`src/rtl/dmem_arbiter_pkg.sv`:
```
// Shared encodings for the dmem arbiter: FSM states, read-return select, byte enables.
// Latency: n/a (types and constants only).
// Backpressure: n/a.
package dmem_arbiter_pkg;

    // Arbiter FSM: normal CPU-priority operation or the single forced loader cycle
    typedef enum logic {
        ARB_NORMAL  = 1'b0,
        ARB_FORCE_B = 1'b1
    } arb_state_t;

    // Owner of the read data coming back from the banks next cycle
    typedef enum logic [1:0] {
        RSEL_NONE = 2'd0,
        RSEL_A    = 2'd1,
        RSEL_B    = 2'd2
    } rsel_t;

    // All byte lanes disabled; an access with this enable pattern is a read
    localparam logic [3:0] WE_NONE = 4'b0000;

    function automatic logic is_read(input logic [3:0] we);
        return (we == WE_NONE);
    endfunction

endpackage

```
`src/rtl/dmem_arb_starve_ctr.sv`:
```
// Counts consecutive loader denials and flags when the next cycle must be a forced loader grant.
// Latency: force_next is combinational from the current count and deny.
// Backpressure: none; clear wins over deny, and force_next restarts the count.
module dmem_arb_starve_ctr #(
    parameter int unsigned STARVE_LIMIT = 8
) (
    input  logic clk,
    input  logic rst,
    input  logic deny,
    input  logic clear,
    output logic force_next
);
    import dmem_arbiter_pkg::*;

    localparam logic [7:0] LIMIT_M1 = 8'(STARVE_LIMIT - 1);

    logic [7:0] starve_cnt;

    // The denial that reaches the limit schedules the forced cycle
    assign force_next = deny && (starve_cnt == LIMIT_M1);

    // Consecutive-denial counter; any grant to B or B going idle restarts it
    always_ff @(posedge clk or posedge rst) begin
        if (rst) begin
            starve_cnt <= 8'd0;
        end else if (force_next || clear) begin
            starve_cnt <= 8'd0;
        end else if (deny) begin
            starve_cnt <= starve_cnt + 8'd1;
        end
    end

endmodule

```
`src/rtl/dmem_arbiter.sv`:
```
// Arbitrates the dmem banks between the CPU (port A, priority) and a loader (port B, req/gnt), routes read data back.
// Latency: grant and mem_* are combinational (zero added latency for A); read data returns one cycle after grant.
// Backpressure: B holds b_req until b_gnt; after STARVE_LIMIT denials the CPU is stalled one cycle (cpu_stall). Optional DMEM_ARB_STATS_EN adds counters.
module dmem_arbiter
    import dmem_arbiter_pkg::*;
#(
    parameter int unsigned ADDR_W       = 32,
    parameter int unsigned STARVE_LIMIT = 8
) (
    input  logic              clk,
    input  logic              rst,
    input  logic              a_req,
    input  logic [3:0]        a_we,
    input  logic [ADDR_W-1:0] a_addr,
    input  logic [31:0]       a_wdata,
    output logic [31:0]       a_rdata,
    output logic              a_rvalid,
    output logic              cpu_stall,
    input  logic              b_req,
    input  logic [3:0]        b_we,
    input  logic [ADDR_W-1:0] b_addr,
    input  logic [31:0]       b_wdata,
    output logic              b_gnt,
    output logic [31:0]       b_rdata,
    output logic              b_rvalid,
    output logic [3:0]        mem_we,
    output logic [ADDR_W-1:0] mem_addr,
    output logic [31:0]       mem_wdata,
    input  logic [31:0]       mem_rdata
`ifdef DMEM_ARB_STATS_EN
    ,
    output logic [31:0]       conflict_cnt,
    output logic [15:0]       force_cnt
`endif
);

    arb_state_t state;
    rsel_t      rsel;
    rsel_t      rsel_next;
    logic       gnt_a;
    logic       gnt_b;
    logic       deny;
    logic       clear;
    logic       force_next;

    // A owns the banks in normal state; B takes any cycle A leaves free; nothing is granted during reset
    always_comb begin
        gnt_a     = !rst && (state == ARB_NORMAL) && a_req;
        gnt_b     = !rst && b_req && !gnt_a;
        mem_we    = WE_NONE;
        mem_addr  = '0;
        mem_wdata = '0;
        if (gnt_a) begin
            mem_we    = a_we;
            mem_addr  = a_addr;
            mem_wdata = a_wdata;
        end else if (gnt_b) begin
            mem_we    = b_we;
            mem_addr  = b_addr;
            mem_wdata = b_wdata;
        end
    end

    assign b_gnt     = gnt_b;
    assign cpu_stall = (state == ARB_FORCE_B);

    // A denial is only counted in normal state, where A beat a waiting B
    assign deny  = (state == ARB_NORMAL) && a_req && b_req;
    assign clear = gnt_b || !b_req;

    dmem_arb_starve_ctr #(
        .STARVE_LIMIT (STARVE_LIMIT)
    ) u_starve (
        .clk        (clk),
        .rst        (rst),
        .deny       (deny),
        .clear      (clear),
        .force_next (force_next)
    );

    // Forced cycle lasts exactly one cycle, then back to CPU priority
    always_ff @(posedge clk or posedge rst) begin
        if (rst) begin
            state <= ARB_NORMAL;
        end else begin
            state <= force_next ? ARB_FORCE_B : ARB_NORMAL;
        end
    end

    // Remember who owns the read data the banks return next cycle
    always_comb begin
        rsel_next = RSEL_NONE;
        if (gnt_a && is_read(a_we)) begin
            rsel_next = RSEL_A;
        end else if (gnt_b && is_read(b_we)) begin
            rsel_next = RSEL_B;
        end
    end

    // Reset drops any in-flight return so no stale rvalid follows it
    always_ff @(posedge clk or posedge rst) begin
        if (rst) begin
            rsel <= RSEL_NONE;
        end else begin
            rsel <= rsel_next;
        end
    end

    assign a_rvalid = (rsel == RSEL_A);
    assign b_rvalid = (rsel == RSEL_B);
    assign a_rdata  = a_rvalid ? mem_rdata : 32'd0;
    assign b_rdata  = b_rvalid ? mem_rdata : 32'd0;

`ifdef DMEM_ARB_STATS_EN
    // Saturating counts of denial cycles and forced-cycle entries
    always_ff @(posedge clk or posedge rst) begin
        if (rst) begin
            conflict_cnt <= 32'd0;
            force_cnt    <= 16'd0;
        end else begin
            if (deny && (conflict_cnt != 32'hFFFF_FFFF)) begin
                conflict_cnt <= conflict_cnt + 32'd1;
            end
            if (force_next && (force_cnt != 16'hFFFF)) begin
                force_cnt <= force_cnt + 16'd1;
            end
        end
    end
`endif

endmodule

```
`config.mk`:
```
export PLATFORM = asap7
export DESIGN_NAME = dmem_arbiter
export DESIGN_NICKNAME = d
export VERILOG_FILES = /design/src/rtl/dmem_arbiter_pkg.sv /design/src/rtl/dmem_arb_starve_ctr.sv /design/src/rtl/dmem_arbiter.sv
export SDC_FILE = /design/constraint.sdc
export NUM_CORES = 1
export LEC_CHECK = 0
export BUFFER_PORTS_ARGS = -buffer_cell BUFx2_ASAP7_75t_R
export CAP_MARGIN = 20
export CORE_ASPECT_RATIO = 0.7
export CORE_MARGIN = 1.5
export CORE_UTILIZATION = 30
export CORNER = TC
export DETAILED_ROUTE_END_ITERATION = 10
export PLACE_DENSITY = 0.78
export SETUP_SLACK_MARGIN = 15.0
export SYNTH_ARGS = -nofsm -noshare
export SYNTH_HDL_FRONTEND = slang
export SYNTH_SLANG_ARGS = --single-unit
```
`constraint.sdc`:
```
# times in ps, capacitances in fF
create_clock -name clk -period 700 [get_ports clk]
set_input_delay 175 -clock clk [delete_from_list [all_inputs] [get_ports clk]]
set_output_delay 175 -clock clk [all_outputs]
set_load 0.5 [all_outputs]
```
* After elaboration in Yosys (flattened, before gate mapping)
Cells that the tools add are included.
Cells by class: add/subtract/negate cells 1, equal/unequal tests 3, muxes and demuxes 13, bitwise logic cells 1, reduce and logical (&&, ||, !) cells 17
Operator list (count):
- 32-bit two-way mux | 6
- 8-bit two-way mux | 2
- 1-bit logical AND | 9
- 8-bit by 1-bit adder with 8-bit output, second input constant | 1
- 8-bit by 3-bit equality test with 1-bit output, second input constant | 1
- 4-bit zero test | 2
- 4-bit two-way mux | 2
- 2-bit two-way mux | 2
- 1-bit zero test | 3
- 2-bit by 1-bit equality test with 1-bit output, second input constant | 1
- 2-bit equality test, second input constant | 1
- 1-bit logical OR | 2
- 2-bit nonzero test | 1
- 1-bit two-way mux | 1
- 1-bit inverter | 1
Word-level totals: bits in registers 11, input port bits 172, output and inout bits 136, logic and storage cells 38

* Depth between registers and ports, before layout
Gate-level depths: netlist (run 1).
depth after elaboration 8, mapped depth 5, mapped depth without buffers 4

* Modules after synthesis
Synthesis (run 1) repeated with hierarchy kept, for this count alone.
Second synthesis, totals: cells, all modules 223, area total of the unflattened synthesis 27.454 µm²
By module, submodules not included:
- dmem_arbiter | instances 1, cells each 181, area each 21.228 µm², seq. area each 1.137 µm²
- dmem_arb_starve_ctr | instances 1, cells each 42, area each 6.226 µm², seq. area each 3.033 µm²

* Worst setup path after synthesis (run 1)
Ideal clock, no wire load.
kind input-to-output, start point input rst, end point output mem_addr[0], arrival time 323.8 ps, data required time 525.0 ps, setup slack 201.2 ps, stages on the path 4, buffers on the path 1, path through INVx1 > AND3x1 > BUFx3 > AO22x2
On the way: word-level cells in the longest chain between the ends 7, elaborated cells between the ends (all ways) 8, those cells by class 2 x mux; 6 x reduce/logical
RTL lines:
- start: declaration | line dmem_arbiter.sv:11 | input logic rst,
- 1-bit zero test (no line) (*)
- 1-bit logical AND (2 in series) | line dmem_arbiter.sv:48 | gnt_a = !rst && (state == ARB_NORMAL) && a_req;
- 1-bit zero test | line dmem_arbiter.sv:49 | gnt_b = !rst && b_req && !gnt_a;
- 1-bit logical AND | line dmem_arbiter.sv:49
- 32-bit two-way mux | line dmem_arbiter.sv:57 | end else if (gnt_b) begin
- 32-bit two-way mux (*) | line dmem_arbiter.sv:53 | if (gnt_a) begin
- end: declaration | line dmem_arbiter.sv:27 | output logic [ADDR_W-1:0] mem_addr,
Every way passes the cells marked *; elsewhere a longest branch is shown, timed or not.

* Worst setup path after layout (run 1)
start point input rst, end point output mem_wdata[24]
On the way: word-level cells in the longest chain between the ends 7, elaborated cells between the ends (all ways) 8, those cells by class 2 x mux; 6 x reduce/logical
RTL lines:
- 1-bit zero test (no line) (*)
- 1-bit logical AND (2 in series) | line dmem_arbiter.sv:48
- 1-bit zero test | line dmem_arbiter.sv:49
- 1-bit logical AND | line dmem_arbiter.sv:49
- 32-bit two-way mux | line dmem_arbiter.sv:57
- 32-bit two-way mux (*) | line dmem_arbiter.sv:53
- end: declaration | line dmem_arbiter.sv:28 | output logic [31:0] mem_wdata,
Marks and branches as above.

==> reports/qor.txt, run 1 <==
Via count of the first global-routing pass -> 3645
Status -> finished clean
Worst skew pair latency -> 47 ps
Layout area overhead -> 87.1%
CTS tree -> built
Share of layout cells above drive strength 1 -> 0.764
Worst hold path depth -> 2
Crit path top cell by count -> BUFx2
Buf/Inv on CP -> 4
Clock network power share -> 0.220
Clock buffer depth -> 2
Die area -> 155 µm²
Area contributors post-synth -> AO22x2 (37%), AND3x1 (22%), DFFASRHQNx1 (16%), BUFx2 (5.5%), BUFx3 (2.6%)
Fin. max-slew vios -> 0
Vias post-DR -> 3974
Slowest CP cell -> BUFx3
Final TNS setup -> 0 ps
Worst slew margin -> 0.305
RSZ-0062 raised after global routing -> no
Switch Pwr -> 21.8 µW
Grt ovf -> 0
Drt pass-1 iters -> 4
FF-to-FF path depth -> 4
HP Class -> reg -> reg
Post-layout nets -> 695
WS Path Type -> in -> out
Synth Area per Inst -> 0.119 µm²
Post-cts sizing count -> 0
# setup viols final -> 0
Total CTS buffers -> 3
Area of the multi-input gates -> 19.8 µm²
Crit-path cells -> BUFx2, INVx1, AND3x1, BUFx3, AO22x2, BUFx2
IO Pins -> 308
Post-CTS Hold Buffers -> 0
Family with the most delay on the worst path -> buffers and inverters
Final Wtd Congestion -> 0.636
P_leak -> 49.3 nW
CTS sink cnt -> 11
Async set-or-reset flop fraction in the synthesized netlist -> 1.00
Post-synth top cells -> AND3x1 (68), AO22x2 (68), BUFx2 (20)
Max Clock Skew -> 1.74 ps
Power density over cell area -> 1370 nW/µm²
Synth cell types -> 23
# port buffers -> 307
Row cnt -> 28
Synthesized flop and latch total -> 11
Mapped cell area -> 26.6 µm²
Detail Route Antenna Nets -> 0
Die Span X -> 14.3 µm
Largest net degree at the start of global routing -> 60
Starting density of the core -> 0.313
Fin crit share -> 0.854
WL final -> 1560 µm
Share of the synthesized area in the top cell type -> 0.373
Synth warn -> 1
Tightest Pin Transition -> 222 ps
Clock Pin Slew Worst Setup and Hold Paths -> 15 ps
Max-Cap Viols -> 0
Max stage delay on crit path -> 57 ps
CP Launch Type -> input port
Core footprint -> 84.9 µm²
DP Wirelength -> 1380 µm
Setup crit end kind -> output pin
Remaining DRCs -> 0
FMAX -> 1670 MHz
Tot Pwr -> 68.1 µW
Tmin final -> 598 ps
Final Hold Vio Count -> 0
Combinational power share -> 0.615
H-tree depth -> 1
Int Pwr -> 46.3 µW
GRT Util Overall -> 0.114
Post-CTS Setup Inserts -> 0
Critical path depth -> 6
Worst Path Required -> 525 ps
WL per Instance -> 2.70 µm
Gate Count Post-Synth -> 224
Flop pwr share -> 0.165
Root Driver -> BUFx4
Switching part of the total -> 0.320
Sequential share of the synthesized area -> 0.157
Diodes inserted -> 0
Vias per Instance -> 6.88
Worst vdd ir -> 0.000625 V
Iter 0 DRT Violations -> 74
Synth Flop Type -> DFFASRHQNx1
Critical path fanouts, max -> 47
Critical Path AT -> 423 ps
Die span in y -> 10.9 µm
First-pass GRT wire length -> 2220 µm
Fillers -> 488
Reg area -> 4.17 µm²
Post-synth top area cell -> AO22x2
-- final timing paths --
path | start | slack [ps] | to
min in group asynchronous | rst | 154 | cpu_stall$_DFF_PP0_
worst min-delay path | u_starve.starve_cnt[7]$_DFFE_PP0P_ | 77 | u_starve.starve_cnt[7]$_DFFE_PP0P_
worst max register to register | cpu_stall$_DFF_PP0_ | 440 | rsel[1]$_DFF_PP0_
max in group asynchronous | rst | 521 | u_starve.starve_cnt[5]$_DFFE_PP0P_
worst min register to register | u_starve.starve_cnt[7]$_DFFE_PP0P_ | 77 | u_starve.starve_cnt[7]$_DFFE_PP0P_
worst max-delay path | rst | 102 | mem_wdata[24]
-- stage by stage --
stage	hold slack (ps)	utilization	instance area, µm²	worst slack, ps	cells
6_report	76.9	0.586	49.8	102	578
5_1_grt	81.6	0.586	49.8	89.7	578
4_1_cts	76.8	0.586	49.8	109	578
3_5_place_dp	76.7	0.582	49.4	107	574
3_3_place_gp	75.6	0.582	49.4	112	574
2_1_floorplan	72.3	-	27.0	201	234
-- cells in the final DEF, fill, tap and decap left out --
| cell | n |
|---|---|
| OA211x2 | 3 |
| AO22x2 | 68 |
| AND5x1 | 1 |
| OR3x1 | 4 |
| AND2x2 | 6 |
| BUFx6f | 1 |
| TIEHIx1 | 11 |
| BUFx2 | 308 |
| NAND2x2 | 1 |
| AND3x1 | 68 |
| AND4x2 | 1 |
| BUFx3 | 4 |
| OR2x4 | 1 |
| OR5x1 | 1 |
| AND3x2 | 1 |
| AO21x1 | 4 |
| BUFx4 | 3 |
| NOR2x1 | 2 |
| NAND2x1 | 3 |
| INVx1 | 9 |
| XOR2x2 | 1 |
| DFFASRHQNx1 | 11 |
| OAI21x1 | 5 |
| OR4x1 | 4 |
| OR2x2 | 1 |
-- power groups by stage --
stage	logic (mW)	clock network [mW]	registers (mW)
floorplan	0.0146	0	0.0115
detailed placement	0.0419	0	0.0115
CTS	0.0421	0.0151	0.0113
finish	0.0419	0.0150	0.0112
global placement	0.0416	0	0.0115
global route	0.0440	0.0159	0.0113
-- sequential cells by signal (all words and copies together), names as in the netlist --
register,flops
cpu_stall,1
u_starve.starve_cnt,8
rsel,2
-- worst min-delay path, stage by stage (launching register included) --
cell and delay (ps):
DFFASRHQNx1 62, OAI21x1 11, AND3x1 18
-- logic make-up (layout without fill, tap and decap cells) --
group	Yosys count	after routing	synth area share
AND/OR/NAND/NOR	94	94	0.319
XOR/XNOR	1	1	0.00603
other	1	11	0.00164
buffers and inverters	37	325	0.0959
flip-flops	11	11	0.157
AO/OA/AOI/OAI	80	80	0.421
-- area by class of cell --
type	count	area share
sequential	11	0.0838
clock buffer	4	0.00762
inverter	9	0.00791
tap	56	0.0328
timing repair buffer	312	0.460
multi-input combinational	175	0.398
tie	11	0.00967
-- routing by layer --
metal	wire [µm]	GRT usage
M2	440	0.189
M3	568	0.178
M4	303	0.106
M5	242	0.104
M6	5	0.00402
M7	0	0
No activity file was read; power rests on OpenSTA's default activity.
==> run 2, diff against run 1 <==
CTS_BUF_LIST = BUFx16f_ASAP7_75t_R   (was default)
==> reports/qor.txt, run 2 (same netlist as run 1, synthesis figures left out) <==
Detail Route Antenna Nets -> 0
Post-cts sizing count -> 0
CTS tree -> built
Fin. max-slew vios -> 0
Combinational power share -> 0.457
Fin crit share -> 0.856
Critical Path AT -> 424 ps
Worst Path Required -> 525 ps
Max Clock Skew -> 1.32 ps
Vias per Instance -> 6.87
# port buffers -> 307
Starting density of the core -> 0.313
Diodes inserted -> 0
Design area -> 50.4 µm²
Max stage delay on crit path -> 57 ps
Total CTS buffers -> 3
Critical path fanouts, max -> 47
WL per Instance -> 2.70 µm
Switch Pwr -> 24.5 µW
Worst skew pair latency -> 35 ps
Clock network power share -> 0.419
Vias post-DR -> 3968
# setup viols final -> 0
DP Area -> 49.4 µm²
Tot Pwr -> 91.7 µW
FMAX -> 1670 MHz
GRT Util Overall -> 0.115
Post-layout nets -> 695
Critical path depth -> 6
FF-to-FF path depth -> 4
Commonest cells after routing, fill and taps aside -> BUFx2 (307), AND3x1 (68), AO22x2 (68)
CP Launch Type -> input port
IO Pins -> 308
RSZ-0062 raised after global routing -> no
Status -> finished clean
Largest net degree at the start of global routing -> 60
Post-layout util -> 0.593
DP Wirelength -> 1380 µm
Row cnt -> 28
Worst hold path depth -> 2
Largest register FFs -> 8
Via count of the first global-routing pass -> 3639
Final Hold Vio Count -> 0
Slowest CP cell -> BUFx3
Post-CTS Setup Inserts -> 0
Grt ovf -> 0
CTS sink cnt -> 11
H-tree depth -> 1
Remaining DRCs -> 0
Family with the most delay on the worst path -> buffers and inverters
Flop pwr share -> 0.124
Buf/Inv on CP -> 4
First-pass GRT wire length -> 2230 µm
Crit path top cell by count -> BUFx2
Switching part of the total -> 0.267
Post-CTS Hold Buffers -> 0
Die Span X -> 14.3 µm
Crit-path cells -> BUFx2, INVx1, AND3x1, BUFx3, AO22x2, BUFx2
Tightest Pin Transition -> 222 ps
Root Driver -> BUFx16f
Iter 0 DRT Violations -> 53
WL final -> 1560 µm
HP Class -> reg -> reg
Int Pwr -> 67.1 µW
WS Path Type -> in -> out
Setup crit end kind -> output pin
Clock Pin Slew Worst Setup and Hold Paths -> 8 ps
Share of layout cells above drive strength 1 -> 0.762
P_leak -> 50.4 nW
Tmin final -> 599 ps
Die area -> 155 µm²
Worst vdd ir -> 0.00104 V
Most flop-heavy register -> u_starve.starve_cnt
Final TNS setup -> 0 ps
Clock buffer depth -> 2
Worst slew margin -> 0.307
Layout area overhead -> 89.5%
Die span in y -> 10.9 µm
Max-Cap Viols -> 0
Final Wtd Congestion -> 0.636
Power density over cell area -> 1820 nW/µm²
Most common cell after layout, fill and taps aside -> BUFx2
Drt pass-1 iters -> 3
Core footprint -> 84.9 µm²
==> run 2: cell count changes in the layout (fill, tap and decap cells not counted) <==
cell	before	now
BUFx2	308	307
BUFx4	3	0
INVx1	9	10
BUFx16f	0	3
==> run 2: power by group through the flow <==
stage                     clock network, mW  logic, mW  registers, mW
after CTS                            0.0388     0.0421         0.0114
after global placement                    0     0.0416         0.0115
after global routing                 0.0396     0.0440         0.0114
after detailed placement                  0     0.0419         0.0115
final                                0.0384     0.0419         0.0114
after floorplan                           0     0.0146         0.0115
==> run 2: worst paths after layout <==
path / startpoint / end / slack (ps)
setup reg to reg: cpu_stall$_DFF_PP0_ / rsel[1]$_DFF_PP0_ / 442
min in group asynchronous: rst / u_starve.starve_cnt[4]$_DFFE_PP0P_ / 169
hold reg to reg: u_starve.starve_cnt[7]$_DFFE_PP0P_ / u_starve.starve_cnt[7]$_DFFE_PP0P_ / 77
hold / removal: u_starve.starve_cnt[7]$_DFFE_PP0P_ / u_starve.starve_cnt[7]$_DFFE_PP0P_ / 77
setup / recovery: rst / mem_wdata[24] / 101
max in group asynchronous: rst / u_starve.starve_cnt[5]$_DFFE_PP0P_ / 507
==> run 2: worst register-to-register path, stage by stage, from the launching register on <==
cell	delay (ps)
DFFASRHQNx1	76
NAND2x2	33
AND3x1	32
BUFx3	57
AND2x2	40
==> run 2: stage by stage <==
step	hold WS, ps	setup slack [ps]	instances
global placement	75.6	112	574
finish	77.0	101	578
global route	81.9	89.7	578
detailed placement	76.7	107	574
CTS	77.1	109	578
floorplan	72.3	201	234
==> run 2: layout make-up <==
cell class | count | area (µm²)
tie cells | 11 | 0.481
clock inverters | 1 | 0.0437
repair buffers | 312 | 22.9
multi-input cells | 175 | 19.8
flip-flops and latches | 11 | 4.17
inverters | 9 | 0.394
clock buffers | 3 | 0.962
well taps | 56 | 1.63
fillers | 487 | 34.5
==> run 2: metal layers <==
| layer | up-vias | track usage | wire length [µm] |
|---|---|---|---|
| M1 | 1458 | - | - |
| M2 | 1828 | 0.190 | 434 |
| M3 | 480 | 0.178 | 569 |
| M4 | 196 | 0.106 | 306 |
| M5 | 4 | 0.105 | 243 |
| M6 | 2 | 0.00402 | 5 |
| M7 | - | 0 | 0 |
==> run 3, diff against run 2 <==
PLACE_DENSITY = 0.77   (was 0.78)
SLEW_MARGIN = 10   (was default)
SYNTH_HIERARCHICAL = 1   (was default)
SYNTH_MINIMUM_KEEP_SIZE = 0   (was default)
==> reports/qor.txt, run 3 <==
Synth Flop Type -> DFFASRHQNx1
Post-CTS Setup Inserts -> 0
Final TNS setup -> 0 ps
Post-layout nets -> 691
GRT Util Overall -> 0.109
FMAX -> 1730 MHz
Synth cell types -> 28
# port buffers -> 307
Final Wtd Congestion -> 0.708
Combinational power share -> 0.462
Detail Route Antenna Nets -> 0
Starting density of the core -> 0.308
DR WL M4 -> 356 µm
Largest register FFs -> 8
Fin. max-slew vios -> 0
WS Path Type -> in -> out
Gate Count Post-Synth -> 223
Fin crit share -> 0.824
Via count of the first global-routing pass -> 3682
Share of layout cells above drive strength 1 -> 0.768
Row cnt -> 29
Largest net degree at the start of global routing -> 71
Most numerous cell in the Yosys netlist -> AND3x1
Vias post-DR -> 3828
R2r startpoint -> cpu_stall$_DFF_PP0_
WL per Instance -> 2.63 µm
Tightest Pin Transition -> 246 ps
Status -> finished clean
H-tree depth -> 1
Post-CTS Hold Buffers -> 0
Synth warn -> 33
Sequential share of the synthesized area -> 0.152
CP Launch Type -> input port
Die area -> 159 µm²
Worst Min Path Start -> u_starve/starve_cnt[1]$_DFFE_PP0P_
Grt ovf -> 0
Async set-or-reset flop fraction in the synthesized netlist -> 1.00
Area contributors post-synth -> AO22x2 (36%), AND3x1 (22%), DFFASRHQNx1 (15%), BUFx2 (4.0%), BUFx6f (3.7%)
Final Hold Vio Count -> 0
HP Class -> reg -> reg
Mapped cell area -> 27.5 µm²
CTS tree -> built
First-pass GRT wire length -> 2170 µm
Die span in y -> 11.0 µm
Synth Area per Inst -> 0.123 µm²
RSZ-0062 raised after global routing -> no
DP Wirelength -> 1350 µm
Clock network power share -> 0.421
Total CTS buffers -> 3
Vias per Instance -> 6.65
Worst slew margin -> 0.230
Setup crit end kind -> output pin
P_leak -> 50.0 nW
WL final -> 1520 µm
Crit path top cell by count -> BUFx2
Post-cts sizing count -> 0
Share of the synthesized area in the top cell type -> 0.361
Max-Cap Viols -> 0
Core footprint -> 89.2 µm²
Critical path fanouts, max -> 69
CTS sink cnt -> 11
Critical Path AT -> 402 ps
Synthesized flop and latch total -> 11
Max Clock Skew -> 1.12 ps
Drt pass-1 iters -> 4
Clock buffer depth -> 2
Post-synth top area cell -> AO22x2
Routed wl M3 -> 554 µm
Remaining DRCs -> 0
Most flop-heavy register -> u_starve/starve_cnt
Iter 0 DRT Violations -> 68
Most common cell after layout, fill and taps aside -> BUFx2
Post-synth top cells -> AND3x1 (70), AO22x2 (68), BUFx2 (15)
Worst Path Required -> 525 ps
Commonest cells after routing, fill and taps aside -> BUFx2 (307), AND3x1 (70), AO22x2 (68)
Worst skew pair latency -> 35 ps
Root Driver -> BUFx16f
Crit-path cells -> BUFx2, NAND2x2, NOR2x2, AO22x2, BUFx2
M2 Routed Length -> 440 µm
Worst vdd ir -> 0.00107 V
Final cell count without fillers -> 576
Power density over cell area -> 1820 nW/µm²
Max stage delay on crit path -> 69 ps
Clock Pin Slew Worst Setup and Hold Paths -> 8 ps
# setup viols final -> 0
Layout area overhead -> 82.8%
Diodes inserted -> 0
Critical Path Start -> a_req
Switch Pwr -> 24.6 µW
Slowest CP cell -> NOR2x2
Die Span X -> 14.4 µm
Flop pwr share -> 0.118
Placed Instances -> 572
Int Pwr -> 66.8 µW
Switching part of the total -> 0.269
Tmin final -> 577 ps
IO Pins -> 308
[run 3: cell count changes in the layout (fill, tap and decap cells not counted), sizes merged, moves of 2 or more]
cell / before / now
OR2: 2 / 0
BUF: 315 / 312
INV: 10 / 13
NOR2: 2 / 5
AND3: 69 / 71
XNOR2: 0 / 2
OR3: 4 / 1
AO21: 4 / 1
OA211: 3 / 0
OAI21: 5 / 2
AND2: 6 / 8
[run 3: cell type report]
type / instances / area, µm²
Fill cell: 483 / 39.0
Timing Repair Buffer: 309 / 22.6
Multi-Input combinational cell: 171 / 19.7
Sequential cell: 11 / 4.17
Tap cell: 58 / 1.69
Clock buffer: 3 / 0.962
Inverter: 12 / 0.569
Tie cell: 11 / 0.481
Clock inverter: 1 / 0.0437
[run 3: power groups by stage]
| stage | Clock, mW | Combinational, mW | Sequential [mW] |
|---|---|---|---|
| 2_1_floorplan | 0 | 0.0163 | 0.0109 |
| 3_3_place_gp | 0 | 0.0417 | 0.0109 |
| 3_5_place_dp | 0 | 0.0421 | 0.0109 |
| 4_1_cts | 0.0389 | 0.0422 | 0.0108 |
| 5_1_grt | 0.0398 | 0.0442 | 0.0108 |
| 6_report | 0.0385 | 0.0422 | 0.0108 |
[run 3: logic make-up (layout without fill, tap and decap cells)]
kind of cell | Yosys count | after routing | synth area share
and+or+nand+nor | 94 | 94 | 0.314
AOI/OAI and AO/OA | 73 | 73 | 0.381
buffers and inverters | 39 | 325 | 0.126
DFF | 11 | 11 | 0.152
xor gates and xnor gates | 4 | 4 | 0.0234
other | 2 | 11 | 0.00319
[run 3: critical path: cells and delay by family]
kind,cells,cell delay (ps)
AO/OA/AOI/OAI,1,65
AND/OR/NAND/NOR,2,87
buffers and inverters,2,40
[run 3: path summary, 6_finish.rpt]
check	cells after the start	to	slack, ps
min in group asynchronous	2	cpu_stall$_DFF_PP0_	147
hold / removal	2	u_starve/starve_cnt[1]$_DFFE_PP0P_	77
setup reg to reg	6	u_starve/starve_cnt[7]$_DFFE_PP0P_	412
max in group asynchronous	2	u_starve/starve_cnt[3]$_DFFE_PP0P_	516
hold reg to reg	2	u_starve/starve_cnt[1]$_DFFE_PP0P_	77
setup / recovery	5	mem_addr[13]	123
[run 3: per-stage QoR]
| stage | utilization | power (mW) | worst slack [ps] | instance area, µm² | hold slack (ps) |
|---|---|---|---|---|---|
| after floorplan | - | 0.0272 | 249 | 27.8 | 72.5 |
| after global placement | 0.551 | 0.0526 | 142 | 49.2 | 75.4 |
| after detailed placement | 0.551 | 0.0530 | 137 | 49.2 | 76.2 |
| after CTS | 0.563 | 0.0919 | 137 | 50.2 | 77.0 |
| after global routing | 0.563 | 0.0948 | 114 | 50.2 | 79.9 |
| final | 0.563 | 0.0915 | 123 | 50.2 | 76.8 |
[run 3: layer usage]
layer	share of wire	GRT usage
M7	0	0
M5	0.11	0.0640
M4	0.23	0.128
M2	0.29	0.185
M6	0	0
M3	0.37	0.174
